## config.mk

```make
export PLATFORM = asap7
export DESIGN_NAME = gestor_turnos
export DESIGN_NICKNAME = d
export VERILOG_FILES = /design/src/rtl/gestor_turnos_pkg.sv /design/src/rtl/detector_flanco.sv /design/src/rtl/gestor_turnos.sv
export SDC_FILE = /design/constraint.sdc
export NUM_CORES = 1
export LEC_CHECK = 0
export BUFFER_PORTS_ARGS = -buffer_cell BUFx2_ASAP7_75t_R
export CORE_ASPECT_RATIO = 0.6
export CORE_UTILIZATION = 52
export CORNER = TC
export DETAILED_ROUTE_END_ITERATION = 16
export PLACE_DENSITY = 0.85
export SETUP_SLACK_MARGIN = 50.0
export SLEW_MARGIN = 20
export SYNTH_ARGS = -nofsm -noshare
export SYNTH_HDL_FRONTEND = slang
export SYNTH_SLANG_ARGS = --single-unit
```

## constraint.sdc

```tcl
# times in ps, capacitances in fF
create_clock -name clk -period 340 [get_ports clk]
set_input_delay 17 -clock clk [delete_from_list [all_inputs] [get_ports clk]]
set_output_delay 17 -clock clk [all_outputs]
set_load 0.5 [all_outputs]
```

## src/rtl/gestor_turnos_pkg.sv

```systemverilog
// Shared types and helpers for the turn manager: FSM state encoding and
// the modulo player-advance function.
package gestor_turnos_pkg;

    typedef enum logic [1:0] {
        SELECCION = 2'd0,
        JUGANDO   = 2'd1,
        FIN       = 2'd2
    } estado_t;

    function automatic int unsigned siguiente_jugador(input int unsigned id,
                                                      input int unsigned n);
        if (id + 32'd1 >= n) begin
            siguiente_jugador = 32'd0;
        end else begin
            siguiente_jugador = id + 32'd1;
        end
    endfunction

endpackage

```

## src/rtl/detector_flanco.sv

```systemverilog
// Button conditioner: two-flop synchroniser for an asynchronous level plus
// a one-cycle pulse on its rising edge.
module detector_flanco (
    input  logic clk,
    input  logic reset_n,
    input  logic entrada,
    output logic flanco
);

    logic sync1_r;
    logic sync2_r;
    logic previo_r;

    // Synchroniser chain followed by the edge-history register
    always_ff @(posedge clk or negedge reset_n) begin
        if (!reset_n) begin
            sync1_r  <= 1'b0;
            sync2_r  <= 1'b0;
            previo_r <= 1'b0;
        end else begin
            sync1_r  <= entrada;
            sync2_r  <= sync1_r;
            previo_r <= sync2_r;
        end
    end

    assign flanco = sync2_r & ~previo_r;

endmodule

```

## src/rtl/gestor_turnos.sv

```systemverilog
// Turn manager: starting-player selection, active-player rotation, per-turn
// timeout and move-budget draw detection.
module gestor_turnos
    import gestor_turnos_pkg::*;
#(
    parameter int unsigned  N_JUGADORES    = 2,
    parameter int unsigned  TIMEOUT_CICLOS = 500_000_000,
    parameter int unsigned  MAX_TURNOS     = 42,
    localparam int unsigned JW = (N_JUGADORES > 2) ? $clog2(N_JUGADORES) : 1,
    localparam int unsigned TW = $clog2(TIMEOUT_CICLOS),
    localparam int unsigned CW = $clog2(MAX_TURNOS + 1)
) (
    input  logic          clk,
    input  logic          reset_n,
    input  logic          boton_elegir,
    input  logic          iniciar_juego,
    input  logic          jugada_valida,
    input  logic          fin_juego,
    output logic [JW-1:0] jugador_inicial,
    output logic [JW-1:0] jugador_actual,
    output logic          listo,
    output logic          turno_expirado,
    output logic [TW-1:0] tiempo_restante,
    output logic [CW-1:0] numero_turno,
    output logic          empate
);

    localparam logic [TW-1:0] RECARGA = TW'(TIMEOUT_CICLOS - 32'd1);
    localparam logic [CW-1:0] LIMITE  = CW'(MAX_TURNOS);

    estado_t       estado_r, estado_s;
    logic [JW-1:0] jugador_actual_r, jugador_actual_s;
    logic [JW-1:0] jugador_inicial_r, jugador_inicial_s;
    logic [TW-1:0] tiempo_r, tiempo_s;
    logic [CW-1:0] numero_r, numero_s;
    logic          empate_r, empate_s;
    logic          expirado_r, expirado_s;
    logic          listo_r;
    logic          flanco_s;
    logic [JW-1:0] siguiente_s;
    logic [JW-1:0] rotacion_s;
    logic [CW-1:0] numero_inc_s;

    detector_flanco u_flanco (
        .clk     (clk),
        .reset_n (reset_n),
        .entrada (boton_elegir),
        .flanco  (flanco_s)
    );

    // In SELECCION jugador_actual_r doubles as the candidate register
    assign siguiente_s  = JW'(siguiente_jugador(32'(jugador_actual_r), N_JUGADORES));
    assign rotacion_s   = JW'(siguiente_jugador(32'(jugador_inicial_r), N_JUGADORES));
    assign numero_inc_s = numero_r + CW'(1);

    // Next-state and next-value logic for the turn FSM
    always_comb begin
        estado_s          = estado_r;
        jugador_actual_s  = jugador_actual_r;
        jugador_inicial_s = jugador_inicial_r;
        tiempo_s          = tiempo_r;
        numero_s          = numero_r;
        empate_s          = empate_r;
        expirado_s        = 1'b0;
        case (estado_r)
            SELECCION: begin
                if (iniciar_juego) begin
                    jugador_inicial_s = jugador_actual_r;
                    tiempo_s          = RECARGA;
                    numero_s          = {CW{1'b0}};
                    empate_s          = 1'b0;
                    estado_s          = JUGANDO;
                end else if (flanco_s) begin
                    jugador_actual_s = siguiente_s;
                end else begin
                    estado_s = SELECCION;
                end
            end
            JUGANDO: begin
                if (fin_juego) begin
                    empate_s = 1'b0;
                    estado_s = FIN;
                end else if (jugada_valida) begin
                    numero_s         = numero_inc_s;
                    jugador_actual_s = siguiente_s;
                    tiempo_s         = RECARGA;
                    if (numero_inc_s == LIMITE) begin
                        empate_s = 1'b1;
                        estado_s = FIN;
                    end else begin
                        estado_s = JUGANDO;
                    end
                end else if (tiempo_r == {TW{1'b0}}) begin
                    jugador_actual_s = siguiente_s;
                    tiempo_s         = RECARGA;
                    expirado_s       = 1'b1;
                end else begin
                    tiempo_s = tiempo_r - TW'(1);
                end
            end
            FIN: begin
                if (flanco_s) begin
                    jugador_actual_s = rotacion_s;
                    estado_s         = SELECCION;
                end else begin
                    estado_s = FIN;
                end
            end
            default: begin
                estado_s = SELECCION;
            end
        endcase
    end

    // State, player, timer and counter registers
    always_ff @(posedge clk or negedge reset_n) begin
        if (!reset_n) begin
            estado_r          <= SELECCION;
            jugador_actual_r  <= {JW{1'b0}};
            jugador_inicial_r <= {JW{1'b0}};
            tiempo_r          <= {TW{1'b0}};
            numero_r          <= {CW{1'b0}};
            empate_r          <= 1'b0;
            expirado_r        <= 1'b0;
            listo_r           <= 1'b0;
        end else begin
            estado_r          <= estado_s;
            jugador_actual_r  <= jugador_actual_s;
            jugador_inicial_r <= jugador_inicial_s;
            tiempo_r          <= tiempo_s;
            numero_r          <= numero_s;
            empate_r          <= empate_s;
            expirado_r        <= expirado_s;
            listo_r           <= (estado_s != SELECCION);
        end
    end

    assign jugador_inicial = jugador_inicial_r;
    assign jugador_actual  = jugador_actual_r;
    assign listo           = listo_r;
    assign turno_expirado  = expirado_r;
    assign tiempo_restante = tiempo_r;
    assign numero_turno    = numero_r;
    assign empate          = empate_r;

endmodule

```

==> flow_metrics.py, run 1 <==
metrics = {
    "status": {
        "status": "completed",
    },
    "timing": {
        "timing.slew.headroom_pct": 31.5,
        "finalMaxSlewViolations": 0,
        "setup_violations": 0,
        "fin_crit_ps": 292,
        "min_period_over_period_pct": 85.8,
        "tns_ps": 0,
        "fin_skew_ps": 4.20,
        "finalHoldViolCount": 0,
        "worstMarginPinSlew_ps": 219,
        "rsz0062_at_grt": "yes",
        "max_freq_ghz": 3.43,
    },
    "drt": {
        "viasPerCell": 6.83,
        "via_count": 2876,
        "wl_per_cell_um": 1.79,
        "drtIter0Drc": 87,
        "drt-pass1-iter-count": 2,
        "drt-total-wl_um": 755,
        "drc_errors": 0,
        "postRouteAntennaNets": 0,
    },
    "grt": {
        "m4_usage_pct": 2.74,
        "grt_use_m3_pct": 14.4,
        "grt-busiest-layer": "M2",
        "grt_pass1_wl_um": 1190,
        "gr-total-overflow": 0,
        "grt_usage_pct": 8.63,
        "grt_max_degree": 46,
        "grt_pass1_vias": 2512,
        "grtUsagem2_pct": 23.0,
    },
    "clocking": {
        "cts_made_buffers": 5,
        "cts_buffer_depth": 2,
        "clk_latency_ps": 58,
        "clock_sinks": 45,
        "clk_pin_slew_worst_paths_ps": 25,
        "h-tree-depth": 2,
        "cts-root-buf": "BUFx4",
        "cts_tree": "done",
    },
    "worst_setup_path": {
        "crit_chain": "NOR2x1 > OA211x2 > AND5x1 > XNOR2x2 > NAND2x1",
        "cp-start-kind": "register",
        "r2r_slack_ps": 48,
        "cp-end-kind": "register",
        "max_stage_delay_ps": 84,
        "path_max_fanout": 12,
        "crit_required_ps": 380,
        "path_buf_inv": 0,
        "crit_family": "simple AND/OR/NAND/NOR gates",
        "crit_type": "reg2reg",
        "crit_arrival_ps": 332,
        "slowest_stage": "DFFASRHQNx1",
    },
    "placed_design": {
        "placed_cell_area_um2": 43.4,
        "globalplace.congestion": 0.552,
        "post-dp-hpwl_um": 529,
        "port_buffers": 45,
    },
    "synth": {
        "synth_cells": 259,
        "synthesis.area_um2": 36.7,
        "synth_adder_area_share_pct": 0,
        "yosysWarnings": 1,
        "synth_compound_area_share_pct": 11.6,
        "synth_ff_type": "DFFASRHQNx1",
        "ys_types": 28,
        "async_reset_ff_share_pct": 100,
        "synthXorXnorAreaFrac_pct": 8.31,
        "synth-simple-area-share_pct": 25.2,
        "ys_seq_area_share_pct": 46.5,
        "synth_area_per_cell_um2": 0.142,
        "synth_comb_area_leader": "simple AND/OR/NAND/NOR gates",
        "ys_seq_elements": 45,
    },
    "run": {
        "cap_violations": 0,
    },
    "floorplanning": {
        "fp.dieW_um": 12.8,
        "start_util_pct": 54.7,
        "core_um2": 67.1,
        "io_pins": 46,
        "die_h_um": 8.51,
        "rows": 23,
        "die-area_um2": 109,
    },
    "min_path": {
        "worstHoldPathType": "in2async",
    },
    "finish": {
        "drive_gt1_share_pct": 35.7,
        "n_antenna_cell": 0,
        "finish.instance_area_um2": 45.8,
        "final_common_cell": "BUFx2",
        "final_cell_mix": "BUFx2 (55), INVx1 (49), DFFASRHQNx1 (45), TIEHIx1 (45), NAND2x1 (21)",
        "syn_to_final_growth_pct": 24.8,
        "n_fill_cell": 376,
        "layout.nets": 381,
    },
    "power_and_ir_drop": {
        "p_per_area_mw_per_mm2": 9350,
        "p_total_mw": 0.428,
        "cellLeakagePower_nw": 38.5,
        "ir_drop_uv": 6760,
    },
}
[sequential cells by signal (all words and copies together), names as in the netlist]
name	count
u_flanco.sync2_r	1
estado_r	2
jugador_actual	1
empate	1
listo	1
turno_expirado	1
tiempo_restante	29
numero_turno	6
u_flanco.sync1_r	1
jugador_inicial	1
u_flanco.previo_r	1
[report_power, final]
group / internal, mW / total (mW) / switching, mW
clock: 0.0395 / 0.0878 / 0.0483
combinational: 0.0757 / 0.184 / 0.108
sequential: 0.143 / 0.156 / 0.0131
[cells in the mapped netlist, drive strengths merged, types with 4 or more instances]
cell	n	area (µm²)
INV	49	2.14
DFFASRHQN	45	17.1
NAND2	21	1.90
AND4	20	2.13
XNOR2	19	3.05
AO21	15	1.33
AND3	13	1.14
AND2	10	0.875
OA21	10	1.02
AND5	9	1.22
BUF	9	0.889
OR3	8	0.700
NOR2	7	0.612
AOI21	6	0.700
OR2	4	0.350
[routing by layer]
layer	wire, µm	part of all wire (%)
M2	284	38
M3	317	42
M4	128	17
M5	24	3.2
M6	0	0
M7	0	0
[path summary, 6_finish.rpt]
check	startpoint	to	cells past startpoint
worst max register to register	estado_r[0]$_DFF_PN0_	tiempo_restante[18]$_DFFE_PN0P_	5
worst min register to register	u_flanco.sync1_r$_DFF_PN0_	u_flanco.sync2_r$_DFF_PN0_	1
max in group asynchronous	reset_n	numero_turno[4]$_DFFE_PN0P_	2
min in group clk	iniciar_juego	jugador_inicial$_DFFE_PN0P_	3
worst max-delay path	estado_r[0]$_DFF_PN0_	tiempo_restante[18]$_DFFE_PN0P_	5
worst min-delay path	reset_n	tiempo_restante[15]$_DFFE_PN0P_	2
[kinds of logic (layout without fill, tap and decap cells)]
| family | Yosys count | count (layout) |
|---|---|---|
| AO/OA/AOI/OAI | 41 | 43 |
| AND/OR/NAND/NOR | 95 | 98 |
| buffers and inverters | 58 | 125 |
| other | 1 | 45 |
| XOR/XNOR | 19 | 19 |
| flip-flops | 45 | 45 |
[final cells by class]
cell class	count	area [µm²]	area share (%)
clock buffers	7	0.758	1.66
repair buffers	69	5.37	11.7
multi-input cells	160	17.1	37.5
well taps	46	1.34	2.93
tie cells	45	1.97	4.30
inverters	49	2.14	4.68
flip-flops and latches	45	17.1	37.3
[stage by stage]
| step | setup WS [ps] | hold WS [ps] | utilization, % | instances |
|---|---|---|---|---|
| after floorplan | 51.5 | -4.16 | - | 303 |
| after global placement | 35.7 | 22.4 | 64.7 | 397 |
| after detailed placement | 30.1 | 22.5 | 64.7 | 397 |
| after CTS | 49.2 | 6.69 | 67.5 | 417 |
| after global routing | 42.4 | 7.16 | 68.3 | 421 |
| final | 48.2 | 1.91 | 68.3 | 421 |
[repair_timing]
item / CTS / global route
gates cloned: 4 / 1
hold endpoints to repair: 22 / 0
setup buffers: 0 / 3
gates resized for setup: 2 / 1
setup endpoints to repair: 25 / 26
hold buffers: 9 / 0
pin swaps: 3 / 4
No activity file was read; power rests on OpenSTA's default activity.
==> run 2, diff against run 1 <==
--- a/config.mk
+++ b/config.mk
@@ -10,9 +10,11 @@
 export CORE_UTILIZATION = 52
 export CORNER = TC
 export DETAILED_ROUTE_END_ITERATION = 16
-export PLACE_DENSITY = 0.85
+export PLACE_DENSITY = 0.84
 export SETUP_SLACK_MARGIN = 50.0
 export SLEW_MARGIN = 20
 export SYNTH_ARGS = -nofsm -noshare
 export SYNTH_HDL_FRONTEND = slang
+export SYNTH_HIERARCHICAL = 1
+export SYNTH_MINIMUM_KEEP_SIZE = 0
 export SYNTH_SLANG_ARGS = --single-unit
==> flow_metrics.py, run 2 <==
metrics = {
    "status": {
        "status": "completed",
    },
    "finish": {
        "drive_gt1_share_pct": 41.4,
        "largest_register_ffs": 29,
        "final_cells": 422,
        "final_common_cell": "BUFx2",
        "final_cell_mix": "BUFx2 (53), INVx1 (46), DFFASRHQNx1 (45), TIEHIx1 (45), XNOR2x2 (23)",
        "final_util_pct": 65.5,
        "n_antenna_cell": 0,
        "syn_to_final_growth_pct": 21.9,
        "layout.nets": 379,
    },
    "drt": {
        "drt-total-wl_um": 733,
        "postRouteAntennaNets": 0,
        "via_count": 2757,
        "wl_per_cell_um": 1.74,
        "drtIter0Drc": 65,
        "drc_errors": 0,
        "viasPerCell": 6.53,
        "drt-pass1-iter-count": 3,
    },
    "placed_design": {
        "post-dp-hpwl_um": 530,
        "globalplace.congestion": 0.540,
        "dp.cells": 395,
        "port_buffers": 45,
    },
    "synth": {
        "ys_seq_elements": 45,
        "yosysWarnings": 33,
        "yosysTopAreaCellShare_pct": 44.5,
        "synth-simple-area-share_pct": 27.1,
        "async_reset_ff_share_pct": 100,
        "synthesis.area_um2": 38.3,
        "ys_types": 34,
        "ys_seq_area_share_pct": 44.5,
        "synth_ff_type": "DFFASRHQNx1",
        "synth_adder_area_share_pct": 0,
        "synth_top_area_cell": "DFFASRHQNx1",
        "synth_area_per_cell_um2": 0.147,
        "synth_compound_area_share_pct": 10.1,
        "synth_most_common_cell": "INVx1",
        "ys_top_cells_by_area": "DFFASRHQNx1 (44%), XNOR2x2 (9.6%), INVx1 (5.2%)",
        "synth_cells": 261,
        "synthTopCellsByCount": "INVx1 (46), DFFASRHQNx1 (45), XNOR2x2 (23)",
        "synth_comb_area_leader": "simple AND/OR/NAND/NOR gates",
        "synthXorXnorAreaFrac_pct": 9.62,
    },
    "clocking": {
        "clk_pin_slew_worst_paths_ps": 28,
        "cts-root-buf": "BUFx4",
        "cts_made_buffers": 5,
        "h-tree-depth": 2,
        "clk_latency_ps": 58,
        "clock_sinks": 45,
        "cts_tree": "done",
        "cts_buffer_depth": 2,
    },
    "worst_setup_path": {
        "cp-start-kind": "register",
        "crit_type": "reg2reg",
        "path_max_fanout": 16,
        "crit_required_ps": 382,
        "cp-end-kind": "register",
        "crit_arrival_ps": 329,
    },
    "timing": {
        "fin_crit_ps": 287,
        "min_period_over_period_pct": 84.4,
        "finalHoldViolCount": 0,
        "fin_skew_ps": 3.77,
        "worstMarginPinSlew_ps": 197,
        "max_freq_ghz": 3.49,
        "finalMaxSlewViolations": 0,
        "rsz0062_at_grt": "no",
        "timing.slew.headroom_pct": 38.5,
        "tns_ps": 0,
        "whs_ps": 6.07,
        "setup_violations": 0,
    },
    "floorplanning": {
        "die-area_um2": 113,
        "die_h_um": 8.65,
        "fp.dieW_um": 13.1,
        "core_um2": 71.4,
        "rows": 24,
        "io_pins": 46,
        "start_util_pct": 53.7,
    },
    "power_and_ir_drop": {
        "ir_drop_uv": 5600,
        "p_total_mw": 0.417,
        "p_per_area_mw_per_mm2": 8920,
        "cellLeakagePower_nw": 41.4,
    },
    "grt": {
        "grt_use_m3_pct": 12.7,
        "m4_usage_pct": 3.21,
        "grtUsagem2_pct": 20.4,
        "grt-busiest-layer": "M2",
        "grt_pass1_wl_um": 1120,
        "gr-total-overflow": 0,
        "grt_max_degree": 46,
        "grt_pass1_vias": 2358,
        "grt_usage_pct": 7.72,
    },
    "run": {
        "cap_violations": 0,
    },
    "min_path": {
        "worstHoldPathType": "in2reg",
    },
}
## run 2: cell count changes after synthesis, sizes merged, moves of 2 or more
cell   before  now
AND2       10   20
NAND2      21   13
OR2         4   11
AND4       20   24
AND5        9    5
OR3         8    4
XNOR2      19   23
AND3       13   16
AO21       15   12
NOR2        7    4
INV        49   47
OA21       10    8
## run 2: final timing paths
kind / cells past startpoint / from / slack [ps] / to
setup reg to reg: 5 / tiempo_restante[6]$_DFFE_PN0P_ / 53 / tiempo_restante[21]$_DFFE_PN0P_
setup / recovery: 5 / tiempo_restante[6]$_DFFE_PN0P_ / 53 / tiempo_restante[21]$_DFFE_PN0P_
min in group asynchronous: 2 / reset_n / 10 / listo$_DFF_PN0_
hold reg to reg: 1 / u_flanco/sync1_r$_DFF_PN0_ / 47 / u_flanco/sync2_r$_DFF_PN0_
max in group asynchronous: 2 / reset_n / 292 / tiempo_restante[20]$_DFFE_PN0P_
hold / removal: 4 / boton_elegir / 6 / u_flanco/sync1_r$_DFF_PN0_
## run 2: power breakdown
group          switching (mW)  total [mW]  internal (mW)
Sequential             0.0154       0.159          0.143
Combinational          0.0974       0.173         0.0751
Clock                  0.0546      0.0859         0.0313
Total                   0.167       0.417          0.250
## run 2: cell type report
type,count,area (µm²)
well taps,48,1.40
inverters,47,2.10
flip-flops and latches,45,17.1
clock buffers,5,0.510
repair buffers,70,5.35
multi-input cells,159,18.1
tie cells,45,1.97
clock inverters,3,0.262
fillers,370,24.6
## run 2: stage by stage
stage	setup slack, ps	area (µm²)
after CTS	50.3	46.0
after global routing	50.8	46.8
after detailed placement	42.5	44.4
after floorplan	61.4	40.2
final	53.2	46.8
after global placement	47.9	44.4
## run 2: what timing repair did
item	CTS	global route
hold buffers	8	0
gates cloned	0	1
endpoints found under the hold margin	20	0
setup buffers	2	8
pin swaps	0	2
resized for setup	1	0
setup endpoints to repair	12	14
## run 2: cell families after synthesis
| kind of cell | count (synthesis) |
|---|---|
| xor gates and xnor gates | 23 |
| other | 2 |
| buffers and inverters | 56 |
| DFF | 45 |
| and+or+nand+nor | 100 |
| AOI/OAI and AO/OA | 35 |
## run 2: worst max-delay path, stage by stage, from the launching register on
cell,delay (ps)
DFFASRHQNx1,73
AND4x1,41
AND2x2,48
AND4x2,56
AND3x1,28
OA21x2,21
## run 2: layer usage
layer | share of wire [%] | up-vias | wire length [µm]
M1 | - | 1039 | -
M6 | 0 | 0 | 0
M4 | 14 | 26 | 100
M7 | 0 | - | 0
M2 | 39 | 1495 | 287
M3 | 44 | 197 | 323
M5 | 3.0 | 0 | 22
==> run 3, diff against run 2 <==
--- a/config.mk
+++ b/config.mk
@@ -10,7 +10,7 @@
 export CORE_UTILIZATION = 52
 export CORNER = TC
 export DETAILED_ROUTE_END_ITERATION = 16
-export PLACE_DENSITY = 0.84
+export PLACE_DENSITY = 0.87
 export SETUP_SLACK_MARGIN = 50.0
 export SLEW_MARGIN = 20
 export SYNTH_ARGS = -nofsm -noshare
==> constraint.sdc (replaced) <==
# times in ps, capacitances in fF
create_clock -name clk -period 260 [get_ports clk]
set_input_delay 13 -clock clk [delete_from_list [all_inputs] [get_ports clk]]
set_output_delay 13 -clock clk [all_outputs]
set_load 0.5 [all_outputs]
==> flow_metrics.py, run 3 (synthesis results as in run 2) <==
metrics = {
    "drt": {
        "drtIter0Drc": 74,
        "drc_errors": 0,
        "viasPerCell": 6.80,
        "wl_per_cell_um": 1.98,
        "drt-pass1-iter-count": 4,
        "postRouteAntennaNets": 0,
        "via_count": 3164,
        "drt-total-wl_um": 923,
    },
    "placed_design": {
        "globalplace.congestion": 0.564,
        "port_buffers": 45,
        "post-dp-hpwl_um": 579,
        "pre_cts_ws_ps": -4.76,
        "placed_cell_area_um2": 47.3,
        "dp.cells": 426,
    },
    "min_path": {
        "worstHoldPathType": "in2async",
    },
    "timing": {
        "setup_violations": 14,
        "post-route-worst-setup-slack_ps": -4.56,
        "worstMarginPinSlew_ps": 197,
        "fin_skew_ps": 4.98,
        "max_freq_ghz": 3.78,
        "finalMaxSlewViolations": 0,
        "fin_crit_ps": 265,
        "rsz0062_at_grt": "yes",
        "min_period_over_period_pct": 102,
        "whs_ps": 2.30,
        "timing.slew.headroom_pct": 38.4,
        "finalHoldViolCount": 0,
    },
    "floorplanning": {
        "die_h_um": 8.65,
        "start_util_pct": 53.7,
        "die-area_um2": 113,
        "core_um2": 71.4,
        "rows": 24,
        "fp.dieW_um": 13.1,
        "io_pins": 46,
    },
    "clocking": {
        "cts_buffer_depth": 2,
        "cts_made_buffers": 5,
        "clk_latency_ps": 58,
        "cts_tree": "done",
        "clock_sinks": 45,
        "cts-root-buf": "BUFx4",
        "clk_pin_slew_worst_paths_ps": 27,
        "h-tree-depth": 2,
    },
    "status": {
        "status": "finished with violations",
        "violations": "setup timing",
    },
    "worst_setup_path": {
        "r2r_slack_ps": -5,
        "cp-end-kind": "register",
        "crit_type": "reg2reg",
        "max_stage_delay_ps": 63,
        "r2r_end": "tiempo_restante[24]$_DFFE_PN0P_",
        "slowest_stage": "DFFASRHQNx1",
        "path_max_fanout": 13,
        "reg2reg_depth": 5,
        "crit_chain": "AND4x2 > AND4x2 > AO31x2 > AND2x6 > OR2x6",
        "crit_arrival_ps": 305,
        "crit_path_frequent_cell": "AND4x2",
        "r2r-start": "tiempo_restante[8]$_DFFE_PN0P_",
        "cp-start-kind": "register",
        "crit_required_ps": 300,
    },
    "finish": {
        "largest_register_ffs": 29,
        "final_common_cell": "BUFx2",
        "final_cells": 465,
        "n_antenna_cell": 0,
        "final_cell_mix": "BUFx2 (55), BUFx3 (50), DFFASRHQNx1 (45), TIEHIx1 (45), INVx1 (43)",
        "layout.nets": 422,
        "syn_to_final_growth_pct": 36.2,
        "finish.instance_area_um2": 52.2,
        "drive_gt1_share_pct": 50.8,
        "n_fill_cell": 276,
    },
    "power_and_ir_drop": {
        "p_clk_share_pct": 17.9,
        "power_frac_seq_pct": 30.6,
        "ir_drop_uv": 8290,
        "p_sw_mw": 0.253,
        "p_per_area_mw_per_mm2": 12700,
        "p_int_mw": 0.412,
        "swShare_pct": 38.1,
        "cellLeakagePower_nw": 51.4,
        "p_comb_share_pct": 51.4,
    },
    "grt": {
        "grt_usage_pct": 9.77,
        "grt_pass1_wl_um": 1400,
        "grt_max_degree": 46,
        "gr-total-overflow": 0,
        "grt_pass1_vias": 2824,
    },
    "run": {
        "cap_violations": 0,
    },
}
[run 3: power by group through the flow]
stage | Clock [mW] | Sequential [mW] | Combinational, mW
final | 0.119 | 0.204 | 0.342
after global routing | 0.125 | 0.204 | 0.351
after CTS | 0.120 | 0.202 | 0.303
after detailed placement | 0 | 0.206 | 0.254
after global placement | 0 | 0.206 | 0.251
after floorplan | 0 | 0.208 | 0.201
[run 3: cell type report]
class / instances / area [µm²] / share of cell area (%)
tie cells: 45 / 1.97 / 3.77
flip-flops and latches: 45 / 17.1 / 32.7
multi-input cells: 161 / 19.3 / 36.9
well taps: 48 / 1.40 / 2.68
clock buffers: 7 / 0.758 / 1.45
repair buffers: 111 / 9.45 / 18.1
clock inverters: 1 / 0.0729 / 0.140
inverters: 47 / 2.25 / 4.30
[run 3: worst max-delay path, delay by kind of cell (launching register included)]
family / cells / cell delay, ps
AND/OR/NAND/NOR: 4 / 150
AO/OA/AOI/OAI: 1 / 29
flip-flops: 1 / 63
[run 3: what timing repair did]
action / in CTS / in global routing
endpoints found under the setup margin: 38 / 39
gates cloned: 4 / 0
pin swaps: 30 / 11
hold endpoints to repair: 50 / 0
resized for setup: 25 / 9
setup buffers: 12 / 6
hold buffers: 9 / 0
[run 3: routing by layer]
metal / vias up / global-route usage, % / part of all wire [%] / wire length [µm]
M1: 1128 / - / - / -
M3: 330 / 18.6 / 48 / 440
M7: - / 0 / 0 / 0
M4: 44 / 3.17 / 16 / 152
M2: 1662 / 23.7 / 33 / 301
M5: 0 / 2.27 / 3.1 / 29
M6: 0 / 0 / 0 / 0
[run 3: worst max-delay path by stage]
stage          cells after the start                         endpoint                             from
4_1_cts                            5  tiempo_restante[24]$_DFFE_PN0P_  tiempo_restante[11]$_DFFE_PN0P_
3_3_place_gp                       5  tiempo_restante[16]$_DFFE_PN0P_  tiempo_restante[11]$_DFFE_PN0P_
6_report                           5  tiempo_restante[24]$_DFFE_PN0P_   tiempo_restante[8]$_DFFE_PN0P_
3_5_place_dp                       5  tiempo_restante[16]$_DFFE_PN0P_   tiempo_restante[8]$_DFFE_PN0P_
5_1_grt                            5  tiempo_restante[24]$_DFFE_PN0P_   tiempo_restante[8]$_DFFE_PN0P_
2_1_floorplan                      6   tiempo_restante[3]$_DFFE_PN0P_   tiempo_restante[8]$_DFFE_PN0P_
[run 3: metrics by stage]
step	utilization [%]	total power [mW]	setup TNS (ps)
2_1_floorplan	-	0.409	-221
3_3_place_gp	66.2	0.457	0
3_5_place_dp	66.2	0.460	-15.0
4_1_cts	71.7	0.625	-0.789
5_1_grt	73.2	0.680	-77.8
6_report	73.2	0.665	-26.0
